[src/rtl/tx_block_scheduler_pkg.sv]
// Shared symbol constants, sync-header codes, state encoding and beat helpers
// for the Gen3 Tx block scheduler.
package tx_block_scheduler_pkg;

    localparam logic [7:0] SKPGEN3 = 8'hAA;
    localparam logic [7:0] SKP_END = 8'hE1;
    localparam logic [7:0] TS1     = 8'h1E;
    localparam logic [7:0] TS2     = 8'h2D;
    localparam logic [7:0] EIEOS   = 8'h00;
    localparam logic [7:0] COM     = 8'd188;
    localparam logic [7:0] SKP     = 8'd28;

    localparam logic [1:0] SH_DATA = 2'b01;
    localparam logic [1:0] SH_OS   = 2'b10;
    localparam logic [1:0] SH_NONE = 2'b00;

    typedef enum logic [2:0] {
        ST_IDLE     = 3'd0,
        ST_G12      = 3'd1,
        ST_BLK_DATA = 3'd2,
        ST_BLK_OS   = 3'd3,
        ST_BLK_SKP  = 3'd4
    } state_e;

    // Unsupported widths fall back to 32 bits per beat.
    function automatic logic [4:0] bpb_from_width(input logic [5:0] pw);
        case (pw)
            6'd8:    return 5'd16;
            6'd16:   return 5'd8;
            default: return 5'd4;
        endcase
    endfunction

    function automatic logic [7:0] skp_symbol(input logic [5:0] idx);
        if (idx < 6'd12)       return SKPGEN3;
        else if (idx == 6'd12) return SKP_END;
        else                   return 8'h00;
    endfunction

endpackage

[src/rtl/tx_block_scheduler_skp_gen.sv]
// Combinational SKP ordered-set word for one beat, lowest symbol in the low byte.
module tx_skp_block_gen
    import tx_block_scheduler_pkg::*;
(
    input  logic [3:0]  beat_cnt_i,
    input  logic [5:0]  pipewidth_i,
    output logic [31:0] word_o
);

    logic [2:0] spb;
    logic [5:0] base;

    always_comb begin
        case (pipewidth_i)
            6'd8:    begin spb = 3'd1; base = {2'b00, beat_cnt_i};       end
            6'd16:   begin spb = 3'd2; base = {1'b0, beat_cnt_i, 1'b0};  end
            default: begin spb = 3'd4; base = {beat_cnt_i, 2'b00};       end
        endcase
    end

    for (genvar k = 0; k < 4; k++) begin : g_lane
        assign word_o[8*k +: 8] = (3'(k) < spb) ? skp_symbol(base + 6'(k)) : 8'h00;
    end

endmodule

[src/rtl/tx_block_scheduler.sv]
// 128b/130b block sequencer (SKP / ordered set / data) with a Gen1/2 per-beat
// arbiter fallback; every output is registered.
module tx_block_scheduler
    import tx_block_scheduler_pkg::*;
#(
    parameter int SKP_INTERVAL = 370,
    parameter int CNT_W        = 9
) (
    input  logic        clk,
    input  logic        reset,
    input  logic [5:0]  PIPEWIDTH,
    input  logic [2:0]  GEN,
    input  logic        link_up,
    input  logic        data_valid,
    input  logic [31:0] data_in,
    output logic        data_ready,
    input  logic        os_valid,
    input  logic [31:0] os_data,
    output logic        os_ready,
    output logic [31:0] tx_data,
    output logic        tx_valid,
    output logic [1:0]  syncHeader,
    output logic        block_start,
    output logic        turnOff,
    output logic        skp_sent
);

    state_e           state_q, state_d, blk_state;
    logic [3:0]       beat_cnt_q, beat_cnt_d;
    logic [4:0]       bpb_q, bpb_d, bpb_cur;
    logic [5:0]       pw_q, pw_d, pw_cur;
    logic [CNT_W-1:0] skp_cnt_q, skp_cnt_d;
    logic             skp_pending_q, skp_pending_d;
    logic             at_bound, last_beat;
    logic [31:0]      skp_word;

    logic [31:0] tx_data_q, tx_data_d;
    logic [1:0]  sh_q, sh_d;
    logic        tx_valid_q, tx_valid_d, bs_q, bs_d, off_q, off_d;
    logic        skp_sent_q, skp_sent_d, dr_q, dr_d, or_q, or_d;

    // IDLE and G12 park beat_cnt at 0, so every cycle there is a boundary.
    assign at_bound  = (beat_cnt_q == 4'd0);
    assign pw_cur    = at_bound ? PIPEWIDTH : pw_q;
    assign bpb_cur   = at_bound ? bpb_from_width(PIPEWIDTH) : bpb_q;
    assign last_beat = ({1'b0, beat_cnt_q} == (bpb_cur - 5'd1));

    tx_skp_block_gen u_skp_gen (
        .beat_cnt_i  (beat_cnt_q),
        .pipewidth_i (pw_cur),
        .word_o      (skp_word)
    );

    always_comb begin
        blk_state = state_q;
        if (at_bound) begin
            if (!link_up)           blk_state = ST_IDLE;
            else if (GEN < 3'd3)    blk_state = ST_G12;
            else if (skp_pending_q) blk_state = ST_BLK_SKP;
            else if (os_valid)      blk_state = ST_BLK_OS;
            else                    blk_state = ST_BLK_DATA;
        end
    end

    always_comb begin
        state_d       = blk_state;
        beat_cnt_d    = 4'd0;
        bpb_d         = bpb_cur;
        pw_d          = pw_cur;
        skp_cnt_d     = skp_cnt_q;
        skp_pending_d = skp_pending_q;
        tx_data_d     = '0;
        tx_valid_d    = 1'b0;
        sh_d          = SH_NONE;
        bs_d          = 1'b0;
        off_d         = 1'b0;
        skp_sent_d    = 1'b0;
        dr_d          = 1'b0;
        or_d          = 1'b0;
        case (blk_state)
            ST_IDLE: begin
                skp_cnt_d     = '0;
                skp_pending_d = 1'b0;
            end
            ST_G12: begin
                tx_valid_d = 1'b1;
                if (os_valid) begin
                    or_d      = 1'b1;
                    off_d     = 1'b1;
                    tx_data_d = os_data;
                end else if (data_valid) begin
                    dr_d      = 1'b1;
                    tx_data_d = data_in;
                end
            end
            default: begin
                tx_valid_d = 1'b1;
                bs_d       = at_bound;
                if (at_bound) sh_d = (blk_state == ST_BLK_DATA) ? SH_DATA : SH_OS;
                beat_cnt_d = last_beat ? 4'd0 : beat_cnt_q + 4'd1;
                case (blk_state)
                    ST_BLK_DATA: begin
                        dr_d      = 1'b1;
                        tx_data_d = data_valid ? data_in : '0;
                    end
                    ST_BLK_OS: begin
                        or_d      = 1'b1;
                        tx_data_d = os_valid ? os_data : '0;
                    end
                    default: begin
                        tx_data_d  = skp_word;
                        skp_sent_d = at_bound;
                        if (at_bound) skp_pending_d = 1'b0;
                    end
                endcase
                // SKP blocks themselves do not count toward the interval.
                if (last_beat && blk_state != ST_BLK_SKP) begin
                    if (skp_cnt_q == CNT_W'(SKP_INTERVAL - 1)) begin
                        skp_pending_d = 1'b1;
                        skp_cnt_d     = '0;
                    end else begin
                        skp_cnt_d = skp_cnt_q + CNT_W'(1);
                    end
                end
            end
        endcase
    end

    always_ff @(posedge clk) begin
        if (reset) begin
            state_q       <= ST_IDLE;
            beat_cnt_q    <= 4'd0;
            bpb_q         <= 5'd4;
            pw_q          <= 6'd32;
            skp_cnt_q     <= '0;
            skp_pending_q <= 1'b0;
            tx_data_q     <= '0;
            tx_valid_q    <= 1'b0;
            sh_q          <= SH_NONE;
            bs_q          <= 1'b0;
            off_q         <= 1'b0;
            skp_sent_q    <= 1'b0;
            dr_q          <= 1'b0;
            or_q          <= 1'b0;
        end else begin
            state_q       <= state_d;
            beat_cnt_q    <= beat_cnt_d;
            bpb_q         <= bpb_d;
            pw_q          <= pw_d;
            skp_cnt_q     <= skp_cnt_d;
            skp_pending_q <= skp_pending_d;
            tx_data_q     <= tx_data_d;
            tx_valid_q    <= tx_valid_d;
            sh_q          <= sh_d;
            bs_q          <= bs_d;
            off_q         <= off_d;
            skp_sent_q    <= skp_sent_d;
            dr_q          <= dr_d;
            or_q          <= or_d;
        end
    end

    assign tx_data     = tx_data_q;
    assign tx_valid    = tx_valid_q;
    assign syncHeader  = sh_q;
    assign block_start = bs_q;
    assign turnOff     = off_q;
    assign skp_sent    = skp_sent_q;
    assign data_ready  = dr_q;
    assign os_ready    = or_q;

endmodule

[config.mk]
export PLATFORM = asap7
export DESIGN_NAME = tx_block_scheduler
export DESIGN_NICKNAME = d
export VERILOG_FILES = /design/src/rtl/tx_block_scheduler_pkg.sv /design/src/rtl/tx_block_scheduler_skp_gen.sv /design/src/rtl/tx_block_scheduler.sv
export SDC_FILE = /design/constraint.sdc
export NUM_CORES = 1
export LEC_CHECK = 0
export BUFFER_PORTS_ARGS = -buffer_cell BUFx4_ASAP7_75t_R
export CORE_ASPECT_RATIO = 0.5
export CORE_UTILIZATION = 40
export CORNER = BC
export CTS_BUF_LIST = BUFx8_ASAP7_75t_R
export CTS_CLUSTER_DIAMETER = 8
export CTS_CLUSTER_SIZE = 16
export DETAILED_ROUTE_END_ITERATION = 8
export PLACE_DENSITY = 0.76
export SYNTH_ARGS = -nofsm -noshare
export SYNTH_HDL_FRONTEND = slang
export SYNTH_SLANG_ARGS = --single-unit
[constraint.sdc]
# times in ps, capacitances in fF
create_clock -name clk -period 240 [get_ports clk]
set_input_delay 36 -clock clk [delete_from_list [all_inputs] [get_ports clk]]
set_output_delay 36 -clock clk [all_outputs]
set_load 10 [all_outputs]
**Yosys cells after proc, flatten, opt, wreduce, memory -nomap -nowiden**

Cells that the tools add are included.

- Multiplexer cells: 44
- Bitwise logic cells: 2
- Reduce and logical (&&, ||, !) cells: 11
- Magnitude comparators: 9
- Eq/ne operators: 14
- Add/subtract/negate cells: 6

Operator list:

| operator | number |
|---|---|
| $pmux 32 s2 | 2 |
| $mux 32 | 3 |
| $mux 8 | 12 |
| $eq 6x4->1 const B | 6 |
| $lt 6x4->1 const B | 4 |
| $mux 9 | 2 |
| $pmux 9 s2 | 1 |
| $add 6x2->6 const B | 2 |
| $eq 6x5->1 const B | 2 |
| $mux 3 | 4 |
| $pmux 6 s2 | 1 |
| $mux 1 | 11 |
| $pmux 5 s2 | 1 |
| $add 9x1->9 const B | 1 |
| $eq 9x9->1 const B | 1 |
| $reduce_or 4->1 | 2 |
| $add 6x1->6 const B | 1 |
| $eq 3x2->1 const B | 2 |
| $lt 1x3->1 const A | 2 |
| $lt 2x3->1 const A | 2 |
| $mux 6 | 1 |
| $pmux 1 s2 | 3 |
| $pmux 3 s2 | 1 |
| $eq 4x5->1 | 1 |
| 16 further kinds | 18 |

- Bits in registers: 68
- Word-level logic and storage cells: 100

**Depth between registers and ports, before layout**

Gate-level depths: netlist (run 1).

- Depth in word-level cells: 11
- Mapped depth: 10

**Hierarchy**

Synthesis (run 1) repeated with hierarchy kept, for this count alone.

- Cell total of the unflattened synthesis: 535
- Area total of the unflattened synthesis: 61.498 um^2

Modules (own cells, without submodules):

| module | cells each | area an instance (um^2) | seq. area each (um^2) | instances |
|---|---|---|---|---|
| tx_block_scheduler | 479 | 56.672 | 19.829 | 1 |
| tx_skp_block_gen | 56 | 4.826 | 0.000 | 1 |

**Worst setup path after synthesis (run 1)**

No wires, ideal clock.

- Kind: register to register
- Start: register beat_cnt_q[1]
- End: register tx_data_q[17] (netlist: tx_data[17])
- Required time: 224.6 ps
- Arrival: 247.8 ps
- Cell stages (with the launch flop): 11
- Period minus slack after synthesis: 263.1 ps
- Setup time: 15.4 ps
- Path slack: -23.1 ps
- Cell sequence: DFFHQNx1 BUFx6f AND4x2 AND3x1 BUFx6f AO21x1 AND2x2 BUFx2 AND4x1 OA21x2 AO221x1

- Cells in the longest elaborated chain, start to end: 10
- Elaborated cells between the ends (all ways): 18
- Classes of those cells: 1 x add/sub; 2 x order compare; 5 x eq/ne; 8 x mux; 2 x reduce/logical

Ends and longest elaborated chain:

| what | line | text |
|---|---|---|
| from (decl) | tx_block_scheduler.sv:29 | `logic [3:0] beat_cnt_q, beat_cnt_d;` |
| from (signal assigned) | tx_block_scheduler.sv:147 | `beat_cnt_q <= beat_cnt_d;` |
| $logic_not 4->1 | tx_block_scheduler.sv:43 | `assign at_bound = (beat_cnt_q == 4'd0);` |
| $mux 6 | tx_block_scheduler.sv:44 | `assign pw_cur = at_bound ? PIPEWIDTH : pw_q;` |
| $eq 6x5->1 or $eq 6x4->1 (tied branches) | tx_block_scheduler_skp_gen.sv:14 | `case (pipewidth_i)` |
| $pmux 6 s2 | tx_block_scheduler_skp_gen.sv:14 |  |
| $add 6x2->6 | tx_block_scheduler_skp_gen.sv:22 | `assign word_o[8*k +: 8] = (3'(k) < spb) ? skp_symbol(base + 6'(k)) : 8'h00;` |
| $lt 6x4->1 | tx_block_scheduler_pkg.sv:35 | `if (idx < 6'd12) return SKPGEN3;` |
| $mux 8 | tx_block_scheduler_pkg.sv:35 |  |
| $mux 8 | tx_block_scheduler_skp_gen.sv:22 |  |
| $pmux 32 s2 | tx_block_scheduler.sv:101 | `case (blk_state)` |
| $pmux 32 s2 (*) | tx_block_scheduler.sv:80 | `case (blk_state)` |
| to (signal assigned) | tx_block_scheduler.sv:152 | `tx_data_q <= tx_data_d;` |
| to (decl) | tx_block_scheduler.sv:37 | `logic [31:0] tx_data_q, tx_data_d;` |

Mark *: on every way between the ends. The rest lies on a longest branch, timed or not.
A chain may end at the register's enable or synchronous reset.

**Worst setup path in the final report (run 1)**

- Start: register beat_cnt_q[2]
- End: register tx_data_q[0] (netlist: tx_data[0])

- Cells in the longest elaborated chain, start to end: 10
- Elaborated cells between the ends (all ways): 19
- Classes of those cells: 2 x order compare; 6 x eq/ne; 9 x mux; 2 x reduce/logical

Ends and longest elaborated chain:

| what | line |
|---|---|
| parallel branches: the longest is 9 deep, another holds $lt 6x4->1 | n/a |
| $pmux 32 s2 (*) | tx_block_scheduler.sv:80 |

Mark *: on every way between the ends.

==> results.py, run 1 <==
metrics = {
    "status": {
        "status": "finished, final reports clean",
    },
    "cells_and_area": {
        "layout.cells.non_filler": 676,
        "post-route-util_pct": 56.2,
        "syn_to_final_growth_pct": 37.8,
        "n_fill_cell": 671,
        "fin_nets": 689,
        "drive_gt1_share_pct": 47.7,
        "antennaDiodeCount": 0,
    },
    "routing": {
        "drt_wl_total_mm": 1.25,
        "drc": 0,
        "m4_length_um": 111,
        "wl_per_cell_um": 1.84,
        "via_count": 4631,
        "wl_m3_um": 555,
        "wl_m2_um": 506,
        "drtIter0Drc": 99,
        "antenna_left": 0,
        "dr.pass1.iters": 4,
        "detail_route.vias_per_cell": 6.85,
    },
    "placement": {
        "place.gp.congestion": 0.575,
        "port-buffer-count": 117,
        "dp_hpwl_um": 972,
        "place_inst": 656,
    },
    "worst_hold_path": {
        "hold_class": "in -> reg",
        "hp-start": "os_data[12]",
    },
    "synthesis": {
        "synthFlopType": "DFFHQNx1",
        "yosysTopAreaCell": "DFFHQNx1",
        "ys_ff_latch": 68,
        "synth_top_cell_area_share_pct": 36.5,
        "async_reset_ff_share_pct": 0,
        "ys_seq_area_share_pct": 36.5,
        "synthesis.area_um2": 54.3,
        "ys_top_cells_by_count": "68 x DFFHQNx1, 68 x INVx1, 32 x AND3x1",
        "yosysUniqueCellTypes": 36,
        "synthTopCellsByArea": "DFFHQNx1 37%, INVx1 5.5%, AND3x1 5.2%, OA21x2 4.9%, AND2x2 4.2%",
        "postSynthCellCount": 443,
        "yosysWarnings": 1,
        "avgSynthCellArea_um2": 0.122,
        "syn-num-nets": 521,
    },
    "pwr": {
        "power.leakage_nw": 52.9,
        "power.internal_w": 0.000816,
        "pwr-share-seq_pct": 40.1,
        "p_sw_w": 0.000343,
        "power_frac_clock_pct": 32.3,
        "p_comb_share_pct": 27.6,
        "p_sw_share_pct": 29.6,
        "powerDensity_mw_per_mm2": 15500,
        "peakVddDrop_uv": 9040,
    },
    "setup_path": {
        "timing.rr.start": "beat_cnt_q[2]$_SDFF_PP0_",
        "worstPathArrival_ps": 272,
        "end_kind": "flip-flop",
        "crit_path_start_kind": "flip-flop",
        "required_ps": 273,
        "crit_fanout": 6,
        "crit_type": "reg -> reg",
        "startpoint": "beat_cnt_q[2]$_SDFF_PP0_",
    },
    "timing": {
        "relSlewSlack_pct": 81.3,
        "finalCritPeriodShare_pct": 99.5,
        "hold_viol": 0,
        "setup_tns_ps": 0,
        "fin_crit_ps": 239,
        "fin_worst_skew_ps": 2.13,
        "finalMaxSlewViolations": 0,
        "grt_setup_unrepaired": "true",
        "setup_viol": 0,
        "tightest_slew_ps": 59.9,
        "max_freq_ghz": 4.19,
    },
    "floorplan": {
        "placement_rows": 30,
        "core_area_um2": 133,
        "die_area_um2": 189,
        "ioPinCount": 118,
        "start_util_pct": 40.8,
        "die_w_um": 18.5,
        "dieHeight_um": 10.2,
    },
    "grt": {
        "grt_start_max_net_pins": 35,
        "grt_pass1_wl_mm": 1.97,
        "grt-ovfl-total": 0,
        "grt_pass1_vias": 4345,
        "grtUsageTotal_pct": 8.06,
    },
    "cts": {
        "cts_buffer_depth": 2,
        "cts.sinks": 68,
        "cts-root-buf": "BUFx8",
        "cts_tree": "built",
        "clkSlewWorstSetupHoldPaths_ps": 12,
        "clkLatencyLatePin_ps": 41,
        "htree_levels": 3,
        "numCtsBuffers": 9,
    },
    "run": {
        "maxCapViolations": 0,
    },
}
## area by class of cell
cell class	count	area, um2	area share, %
multi-input cells	279	29.6	39.5
flip-flops and latches	68	19.8	26.5
repair buffers	185	18.4	24.6
inverters	68	2.99	4.00
clock buffers	10	1.75	2.34
well taps	60	1.75	2.34
clock inverters	6	0.467	0.624
## state kept, by name (all words and copies together) (netlist names), 2 cells and up
register    cells
skp_cnt_q       9
beat_cnt_q      4
state_q         3
tx_data        32
pw_q            6
syncHeader      2
bpb_q           5
## cells in the final DEF, fill, tap and decap left out, types with 10 or more instances in the layout
cell type    n
AND2x2      24
NOR2x1      14
AND3x1      31
NAND2x1     19
INVx1       67
BUFx3       59
OA21x2      26
BUFx8       10
AND4x1      14
DFFHQNx1    67
AO221x1     15
OR2x2       11
BUFx4      117
OR3x1       17
AO32x1      16
AO21x1      20
## worst paths after layout
kind                            endpoint  slack [ps]  depth (start not counted)
setup / recovery   tx_data[0]$_SDFF_PP0_           1                          8
hold / removal    tx_data[12]$_SDFF_PP0_          13                          2
setup reg to reg   tx_data[0]$_SDFF_PP0_           1                          8
hold reg to reg       pw_q[5]$_SDFF_PP1_          48                          2
## power by group through the flow
| stage | Clock (W) | Combinational (W) | Sequential (W) |
|---|---|---|---|
| final | 0.000375 | 0.000319 | 0.000465 |
| after global routing | 0.000394 | 0.000330 | 0.000465 |
| after detailed placement | 0 | 0.000315 | 0.000478 |
| after global placement | 0 | 0.000315 | 0.000478 |
| after CTS | 0.000380 | 0.000317 | 0.000465 |
| after floorplan | 0 | 0.000197 | 0.000477 |
## timing repair
action                     CTS  global route
setup endpoints to repair    8            34
cloned                       0             0
hold buffers                 0             0
resized for setup            0             9
pin swaps                   11            11
setup buffers                2             2
## metrics by stage
step	setup WS [ps]	area [um2]	hold WS (ps)	total power (W)
floorplan	-20.4	54.4	38.6	0.000674
global placement	-5.40	71.7	47.1	0.000793
detailed placement	-7.62	71.7	47.5	0.000793
CTS	0.390	74.1	11.7	0.00116
global route	-4.74	74.8	10.9	0.00119
finish	1.28	74.8	12.6	0.00116
## critical path: stages, from the launching register on
cell and delay (ps):
DFFHQNx1 46, AND4x2 27, BUFx6f 16, OR3x1 26, AND2x2 20, OR4x1 35
NAND3x1 16, AND4x1 27, AO221x1 17
## metal layers
metal	track usage, %	share of wire [%]	vias to the layer above
M5	3.24	5.8	0
M1	-	-	1887
M3	15.4	45	300
M2	18.5	41	2364
M4	2.16	8.9	80
M7	0	0	-
M6	0	0	0
## cell families (layout without fill, tap and decap cells)
logic type | count (synthesis) | in the layout | share of synthesized area (%)
simple gates | 153 | 153 | 26.1
buf+inv | 96 | 269 | 9.78
compound gates | 118 | 118 | 25.2
flops | 68 | 68 | 36.5
xor+xnor | 8 | 8 | 2.36
Power figures use the tool's default switching activity.
==> run 2, diff against run 1 <==
--- a/config.mk
+++ b/config.mk
@@ -5,6 +5,7 @@
 export SDC_FILE = /design/constraint.sdc
 export NUM_CORES = 1
 export LEC_CHECK = 0
+export ABC_AREA = 1
 export BUFFER_PORTS_ARGS = -buffer_cell BUFx4_ASAP7_75t_R
 export CORE_ASPECT_RATIO = 0.5
 export CORE_UTILIZATION = 40
@@ -13,7 +14,7 @@
 export CTS_CLUSTER_DIAMETER = 8
 export CTS_CLUSTER_SIZE = 16
 export DETAILED_ROUTE_END_ITERATION = 8
-export PLACE_DENSITY = 0.76
+export PLACE_DENSITY = 0.75
 export SYNTH_ARGS = -nofsm -noshare
 export SYNTH_HDL_FRONTEND = slang
 export SYNTH_SLANG_ARGS = --single-unit
==> results.py, run 2 <==
metrics = {
    "setup_path": {
        "cp_num_buf_inv": 3,
        "timing.rr.start": "beat_cnt_q[2]$_SDFF_PP0_",
        "slowest_delay_ps": 46,
        "crit_type": "reg -> reg",
        "crit_slowest_cell": "DFFHQNx2",
        "worstPathArrival_ps": 298,
        "required_ps": 268,
        "crit_fanout": 6,
        "r2r_setup_slack_ps": -30,
        "cp_top_family": "simple AND/OR/NAND/NOR gates",
        "cp.depth": 15,
        "end_kind": "flip-flop",
        "cp_cell_sequence": "NAND2x2 > BUFx6f > INVx5 > NAND2x2 > BUFx6f > OAI21x1 > NAND2x1 > NOR2x2 > NAND3x1 > NAND2x1 > NOR2x1 > OAI21x1 > NAND2x1 > OAI21x1 > AOI21x1",
        "r2r_end": "tx_data[7]$_SDFF_PP0_",
        "crit_path_start_kind": "flip-flop",
        "r2r_cells": 15,
    },
    "grt": {
        "grt_use_m4_pct": 2.87,
        "grt-ovfl-total": 0,
        "m2_usage_pct": 17.1,
        "grt_pass1_vias": 5353,
        "grt_start_max_net_pins": 34,
        "use_m3_pct": 17.3,
        "grt_pass1_wl_mm": 2.42,
        "grtUsageTotal_pct": 8.38,
        "grt.busiest_layer": "M3",
    },
    "pwr": {
        "peakVddDrop_uv": 3890,
        "total_power_w": 0.00128,
        "powerDensity_mw_per_mm2": 14400,
        "power.leakage_nw": 63.0,
    },
    "timing": {
        "whs_ps": 20.4,
        "relSlewSlack_pct": 78.4,
        "finalCritPeriodShare_pct": 113,
        "fin_worst_skew_ps": 2.90,
        "tightest_slew_ps": 69.1,
        "max_freq_ghz": 3.70,
        "finalMaxSlewViolations": 0,
        "setup_slack_ps": -30.0,
        "setup_viol": 47,
        "hold_viol": 0,
        "fin_crit_ps": 270,
        "grt_setup_unrepaired": "true",
    },
    "synthesis": {
        "yosysWarnings": 1,
        "synthTopCellsByArea": "DFFHQNx1 30%, OAI21x1 8.8%, AND2x2 8.3%, NAND2x1 8.3%, NOR2x1 7.0%",
        "syn-num-nets": 669,
        "postSynthCellCount": 591,
        "ys_seq_area_share_pct": 29.9,
        "synth_top_cell_area_share_pct": 29.9,
        "yosysMostFrequentCell": "INVx1",
        "avgSynthCellArea_um2": 0.112,
        "synthFlopType": "DFFHQNx1",
        "async_reset_ff_share_pct": 0,
        "synthesis.area_um2": 66.3,
        "yosysTopAreaCell": "DFFHQNx1",
        "ys_ff_latch": 68,
        "ys_top_cells_by_count": "99 x INVx1, 68 x DFFHQNx1, 63 x AND2x2, 63 x NAND2x1, 53 x NOR2x1",
        "yosysUniqueCellTypes": 30,
    },
    "floorplan": {
        "start_util_pct": 41.0,
        "placement_rows": 33,
        "core_area_um2": 162,
        "die_area_um2": 224,
        "die_w_um": 20.2,
        "ioPinCount": 118,
        "dieHeight_um": 11.1,
    },
    "routing": {
        "drtIter0Drc": 45,
        "wl_per_cell_um": 1.73,
        "detail_route.vias_per_cell": 6.21,
        "via_count": 5257,
        "antenna_left": 0,
        "drc": 0,
        "drt_wl_total_mm": 1.46,
        "dr.pass1.iters": 4,
    },
    "cells_and_area": {
        "largest_register_ffs": 32,
        "layout.cells.non_filler": 846,
        "fin_nets": 853,
        "post-route-util_pct": 55.1,
        "antennaDiodeCount": 0,
        "final_cell_mix": "117 x BUFx4, 98 x INVx1, 69 x BUFx3, 66 x DFFHQNx1, 59 x AND2x2",
        "syn_to_final_growth_pct": 34.3,
        "final_common_cell": "BUFx4",
        "drive_gt1_share_pct": 42.8,
    },
    "cts": {
        "clkLatencyLatePin_ps": 41,
        "cts_buffer_depth": 2,
        "numCtsBuffers": 9,
        "cts-root-buf": "BUFx8",
        "htree_levels": 3,
        "cts.sinks": 68,
        "cts_tree": "built",
        "clkSlewWorstSetupHoldPaths_ps": 12,
    },
    "placement": {
        "dp_hpwl_mm": 1.17,
        "place.gp.congestion": 0.547,
        "port-buffer-count": 117,
        "place_inst": 817,
    },
    "worst_hold_path": {
        "min_path_cells": 2,
        "holdPathEnd": "skp_cnt_q[7]$_SDFFE_PP0P_",
        "hold_class": "in -> reg",
        "hp-start": "reset",
    },
    "status": {
        "violations": "setup timing",
        "status": "finished, violations left",
    },
    "run": {
        "maxCapViolations": 0,
    },
}
-- run 2: worst max-delay path by stage --
stage | from | slack (ps) | end
4_1_cts | beat_cnt_q[3]$_SDFF_PP0_ | -30 | tx_data[5]$_SDFF_PP0_
3_3_place_gp | beat_cnt_q[3]$_SDFF_PP0_ | -26 | tx_data[1]$_SDFF_PP0_
3_5_place_dp | beat_cnt_q[3]$_SDFF_PP0_ | -32 | tx_data[1]$_SDFF_PP0_
5_1_grt | beat_cnt_q[2]$_SDFF_PP0_ | -39 | tx_data[23]$_SDFF_PP0_
2_1_floorplan | beat_cnt_q[2]$_SDFF_PP0_ | -32 | tx_data[17]$_SDFF_PP0_
6_report | beat_cnt_q[2]$_SDFF_PP0_ | -30 | tx_data[7]$_SDFF_PP0_
-- run 2: cells by family (layout without fill, tap and decap cells) --
family / count (synthesis) / after routing / synth area share [%]
AOI/OAI and AO/OA: 138 / 138 / 22.7
buffers and inverters: 134 / 322 / 11.1
DFF: 68 / 68 / 29.9
xor gates and xnor gates: 8 / 8 / 1.94
and+or+nand+nor: 243 / 244 / 34.3
-- run 2: per-layer routing --
layer	wire (um)	part of all wire, %
M7	0	0
M3	720	49
M5	101	6.9
M2	529	36
M6	0	0
M4	109	7.5
-- run 2: layout make-up --
cell class	instances	area, um2
Tap cell	66	1.92
Clock buffer	10	1.75
Clock inverter	6	0.306
Timing Repair Buffer	201	20.1
Inverter	105	4.84
Fill cell	815	72.7
Sequential cell	68	19.9
Multi-Input combinational cell	390	40.2
-- run 2: what timing repair did --
| item | in CTS | in global routing |
|---|---|---|
| endpoints found under the setup margin | 48 | 48 |
| gates resized for setup | 19 | 4 |
| setup buffers | 10 | 1 |
| pin swaps | 39 | 23 |
| hold buffers | 0 | 0 |
| cloned | 2 | 0 |
-- run 2: report_power, final --
group | total, W | switching [W] | internal [W]
registers | 0.000476 | 0.0000114 | 0.000464
clock network | 0.000356 | 0.000161 | 0.000195
logic | 0.000452 | 0.000247 | 0.000204
-- run 2: worst reg2reg max path: stages, from the launching register on --
cell	delay, ps
DFFHQNx2	46
NAND2x2	17
BUFx6f	16
INVx5	5
NAND2x2	14
BUFx6f	19
OAI21x1	10
NAND2x1	15
NOR2x2	16
NAND3x1	14
NAND2x1	9
NOR2x1	15
OAI21x1	19
NAND2x1	22
OAI21x1	11
AOI21x1	9
-- run 2: metrics by stage --
stage | area [um2] | setup slack, ps | TNS (ps)
floorplan | 66.8 | -31.8 | -1027
global placement | 84.7 | -26.5 | -1047
detailed placement | 84.7 | -31.6 | -1195
CTS | 88.7 | -29.7 | -740
global route | 89.0 | -39.1 | -1236
finish | 89.0 | -30.0 | -798
==> run 3, diff against run 2 <==
--- a/config.mk
+++ b/config.mk
@@ -8,6 +8,7 @@
 export ABC_AREA = 1
 export BUFFER_PORTS_ARGS = -buffer_cell BUFx4_ASAP7_75t_R
 export CORE_ASPECT_RATIO = 0.5
+export CORE_MARGIN = 1.5
 export CORE_UTILIZATION = 40
 export CORNER = BC
 export CTS_BUF_LIST = BUFx8_ASAP7_75t_R
==> results.py, run 3 (same netlist as run 2, synthesis figures left out) <==
metrics = {
    "floorplan": {
        "dieHeight_um": 12.1,
        "core_area_um2": 162,
        "ioPinCount": 118,
        "die_w_um": 21.2,
        "die_area_um2": 257,
        "placement_rows": 33,
        "start_util_pct": 41.0,
    },
    "placement": {
        "port-buffer-count": 117,
        "place_inst": 822,
        "place.gp.congestion": 0.546,
        "dp_hpwl_mm": 1.22,
        "placed_area_um2": 85.2,
    },
    "cells_and_area": {
        "layout.cells.non_filler": 857,
        "drive_gt1_share_pct": 44.8,
        "final_cell_mix": "117 x BUFx4, 94 x INVx1, 81 x BUFx3, 66 x DFFHQNx1, 56 x AND2x2",
        "fin_nets": 864,
        "largest_register_ffs": 32,
        "final_common_cell": "BUFx4",
        "stdcell_area_um2": 90.5,
        "antennaDiodeCount": 0,
        "n_fill_cell": 771,
        "syn_to_final_growth_pct": 36.6,
        "seq_area_um2": 19.9,
        "multiInputGateArea_um2": 40.5,
    },
    "cts": {
        "numCtsBuffers": 9,
        "cts.sinks": 68,
        "cts_buffer_depth": 2,
        "clkLatencyLatePin_ps": 41,
        "cts-root-buf": "BUFx8",
        "clkSlewWorstSetupHoldPaths_ps": 14,
        "cts_tree": "built",
        "htree_levels": 3,
        "cts_hold_buf": 0,
    },
    "setup_path": {
        "cp_top_family": "simple AND/OR/NAND/NOR gates",
        "cp.depth": 15,
        "timing.rr.start": "beat_cnt_q[2]$_SDFF_PP0_",
        "r2r_cells": 15,
        "critPathCapture": "tx_data[5]$_SDFF_PP0_",
        "cp_num_buf_inv": 3,
        "startpoint": "beat_cnt_q[2]$_SDFF_PP0_",
        "r2r_end": "tx_data[5]$_SDFF_PP0_",
        "cp_cell_sequence": "NAND2x2 > BUFx6f > INVx5 > NAND2x2 > BUFx6f > OAI21x1 > NAND2x1 > NOR2x2 > NAND3x1 > NAND2x1 > NOR2x1 > OAI21x1 > NAND2x1 > OAI21x1 > AOI21x1",
        "slowest_delay_ps": 46,
        "crit_type": "reg -> reg",
        "required_ps": 268,
        "crit_slowest_cell": "DFFHQNx2",
        "crit_path_start_kind": "flip-flop",
        "worstPathArrival_ps": 295,
        "end_kind": "flip-flop",
        "crit_fanout": 5,
        "r2r_setup_slack_ps": -27,
    },
    "timing": {
        "finalMaxSlewViolations": 0,
        "setup_slack_ps": -26.8,
        "tightest_slew_ps": 84.7,
        "setup_viol": 48,
        "grt_setup_unrepaired": "true",
        "relSlewSlack_pct": 73.5,
        "fin_worst_skew_ps": 2.78,
        "hold_viol": 0,
        "setup_tns_ps": -845,
        "max_freq_ghz": 3.75,
        "fin_crit_ps": 267,
        "finalCritPeriodShare_pct": 111,
    },
    "routing": {
        "drt_wl_total_mm": 1.52,
        "wl_per_cell_um": 1.77,
        "wl_m3_um": 726,
        "wl_m2_um": 559,
        "detail_route.vias_per_cell": 6.17,
        "dr.pass1.iters": 3,
        "m4_length_um": 114,
        "via_count": 5288,
        "drc": 0,
        "drtIter0Drc": 53,
        "antenna_left": 0,
    },
    "grt": {
        "grt_start_max_net_pins": 34,
        "grt-ovfl-total": 0,
        "grt_pass1_vias": 5216,
        "grtUsageTotal_pct": 7.33,
        "grt_pass1_wl_mm": 2.47,
    },
    "pwr": {
        "powerDensity_mw_per_mm2": 14600,
        "total_power_w": 0.00132,
        "peakVddDrop_uv": 4860,
        "power.leakage_nw": 64.7,
    },
    "status": {
        "status": "finished, violations left",
        "violations": "setup timing",
    },
    "run": {
        "maxCapViolations": 0,
    },
    "worst_hold_path": {
        "hold_class": "in -> reg",
    },
}
## run 3: cell types whose count changed in the layout (fill, tap and decap cells not counted), moves of 2 or more
cell / previous run / this run
AND2x2: 59 / 56
AND2x4: 5 / 8
BUFx3: 69 / 81
INVx1: 98 / 94
INVx2: 9 / 11
NAND2x1: 56 / 54
NAND2x2: 12 / 14
NOR2x1: 50 / 48
## run 3: worst min path at each step
stage | slack [ps] | start | to | depth (start not counted)
2_1_floorplan | 40 | PIPEWIDTH[0] | pw_q[0]$_SDFF_PP0_ | 2
3_3_place_gp | 46 | skp_cnt_q[6]$_SDFFE_PP0P_ | skp_cnt_q[6]$_SDFFE_PP0P_ | 2
3_5_place_dp | 46 | skp_cnt_q[6]$_SDFFE_PP0P_ | skp_cnt_q[6]$_SDFFE_PP0P_ | 2
4_1_cts | 17 | reset | skp_cnt_q[2]$_SDFFE_PP0P_ | 2
5_1_grt | 19 | reset | skp_cnt_q[3]$_SDFFE_PP0P_ | 2
6_report | 18 | reset | tx_data[30]$_SDFF_PP0_ | 2
## run 3: per-layer routing
| metal | vias up | global-route usage [%] | share of wire [%] |
|---|---|---|---|
| M1 | 2232 | - | - |
| M2 | 2676 | 15.8 | 37 |
| M3 | 269 | 14.3 | 48 |
| M4 | 111 | 2.09 | 7.5 |
| M5 | 0 | 3.55 | 7.6 |
| M6 | 0 | 0 | 0 |
| M7 | - | 0 | 0 |
## run 3: final cells by class
cell class,count,share of cell area [%]
multi-input cells,389,44.7
well taps,66,2.13
repair buffers,213,23.4
inverters,105,5.36
flip-flops and latches,68,21.9
clock buffers,11,2.13
clock inverters,5,0.354
## run 3: worst reg2reg max path, stage by stage, from the launching register on
cell      delay, ps
DFFHQNx2         46
NAND2x2          17
BUFx6f           16
INVx5             5
NAND2x2          14
BUFx6f           19
OAI21x1          11
NAND2x1          15
NOR2x2           16
NAND3x1          14
NAND2x1          10
NOR2x1           14
OAI21x1          18
NAND2x1          21
OAI21x1          11
AOI21x1           9
## run 3: timing repair
action / in CTS / in global routing
gates resized for setup: 26 / 4
setup endpoints to repair: 48 / 48
cloned: 2 / 0
hold endpoints to repair: 0 / 0
pin swaps: 35 / 20
setup buffers: 12 / 6
## run 3: through the flow
stage,hold WS [ps],utilization (%),setup WS [ps]
2_1_floorplan,40.4,-,-31.8
3_5_place_dp,46.3,52.7,-29.1
4_1_cts,16.6,55.6,-28.7
5_1_grt,18.8,56.0,-39.9
3_3_place_gp,46.4,52.7,-25.9
6_report,18.3,56.0,-26.8
## run 3: report_power, final
group,internal (W),total [W],switching (W)
registers,0.000464,0.000476,0.0000118
clock network,0.000214,0.000382,0.000167
logic,0.000215,0.000466,0.000251
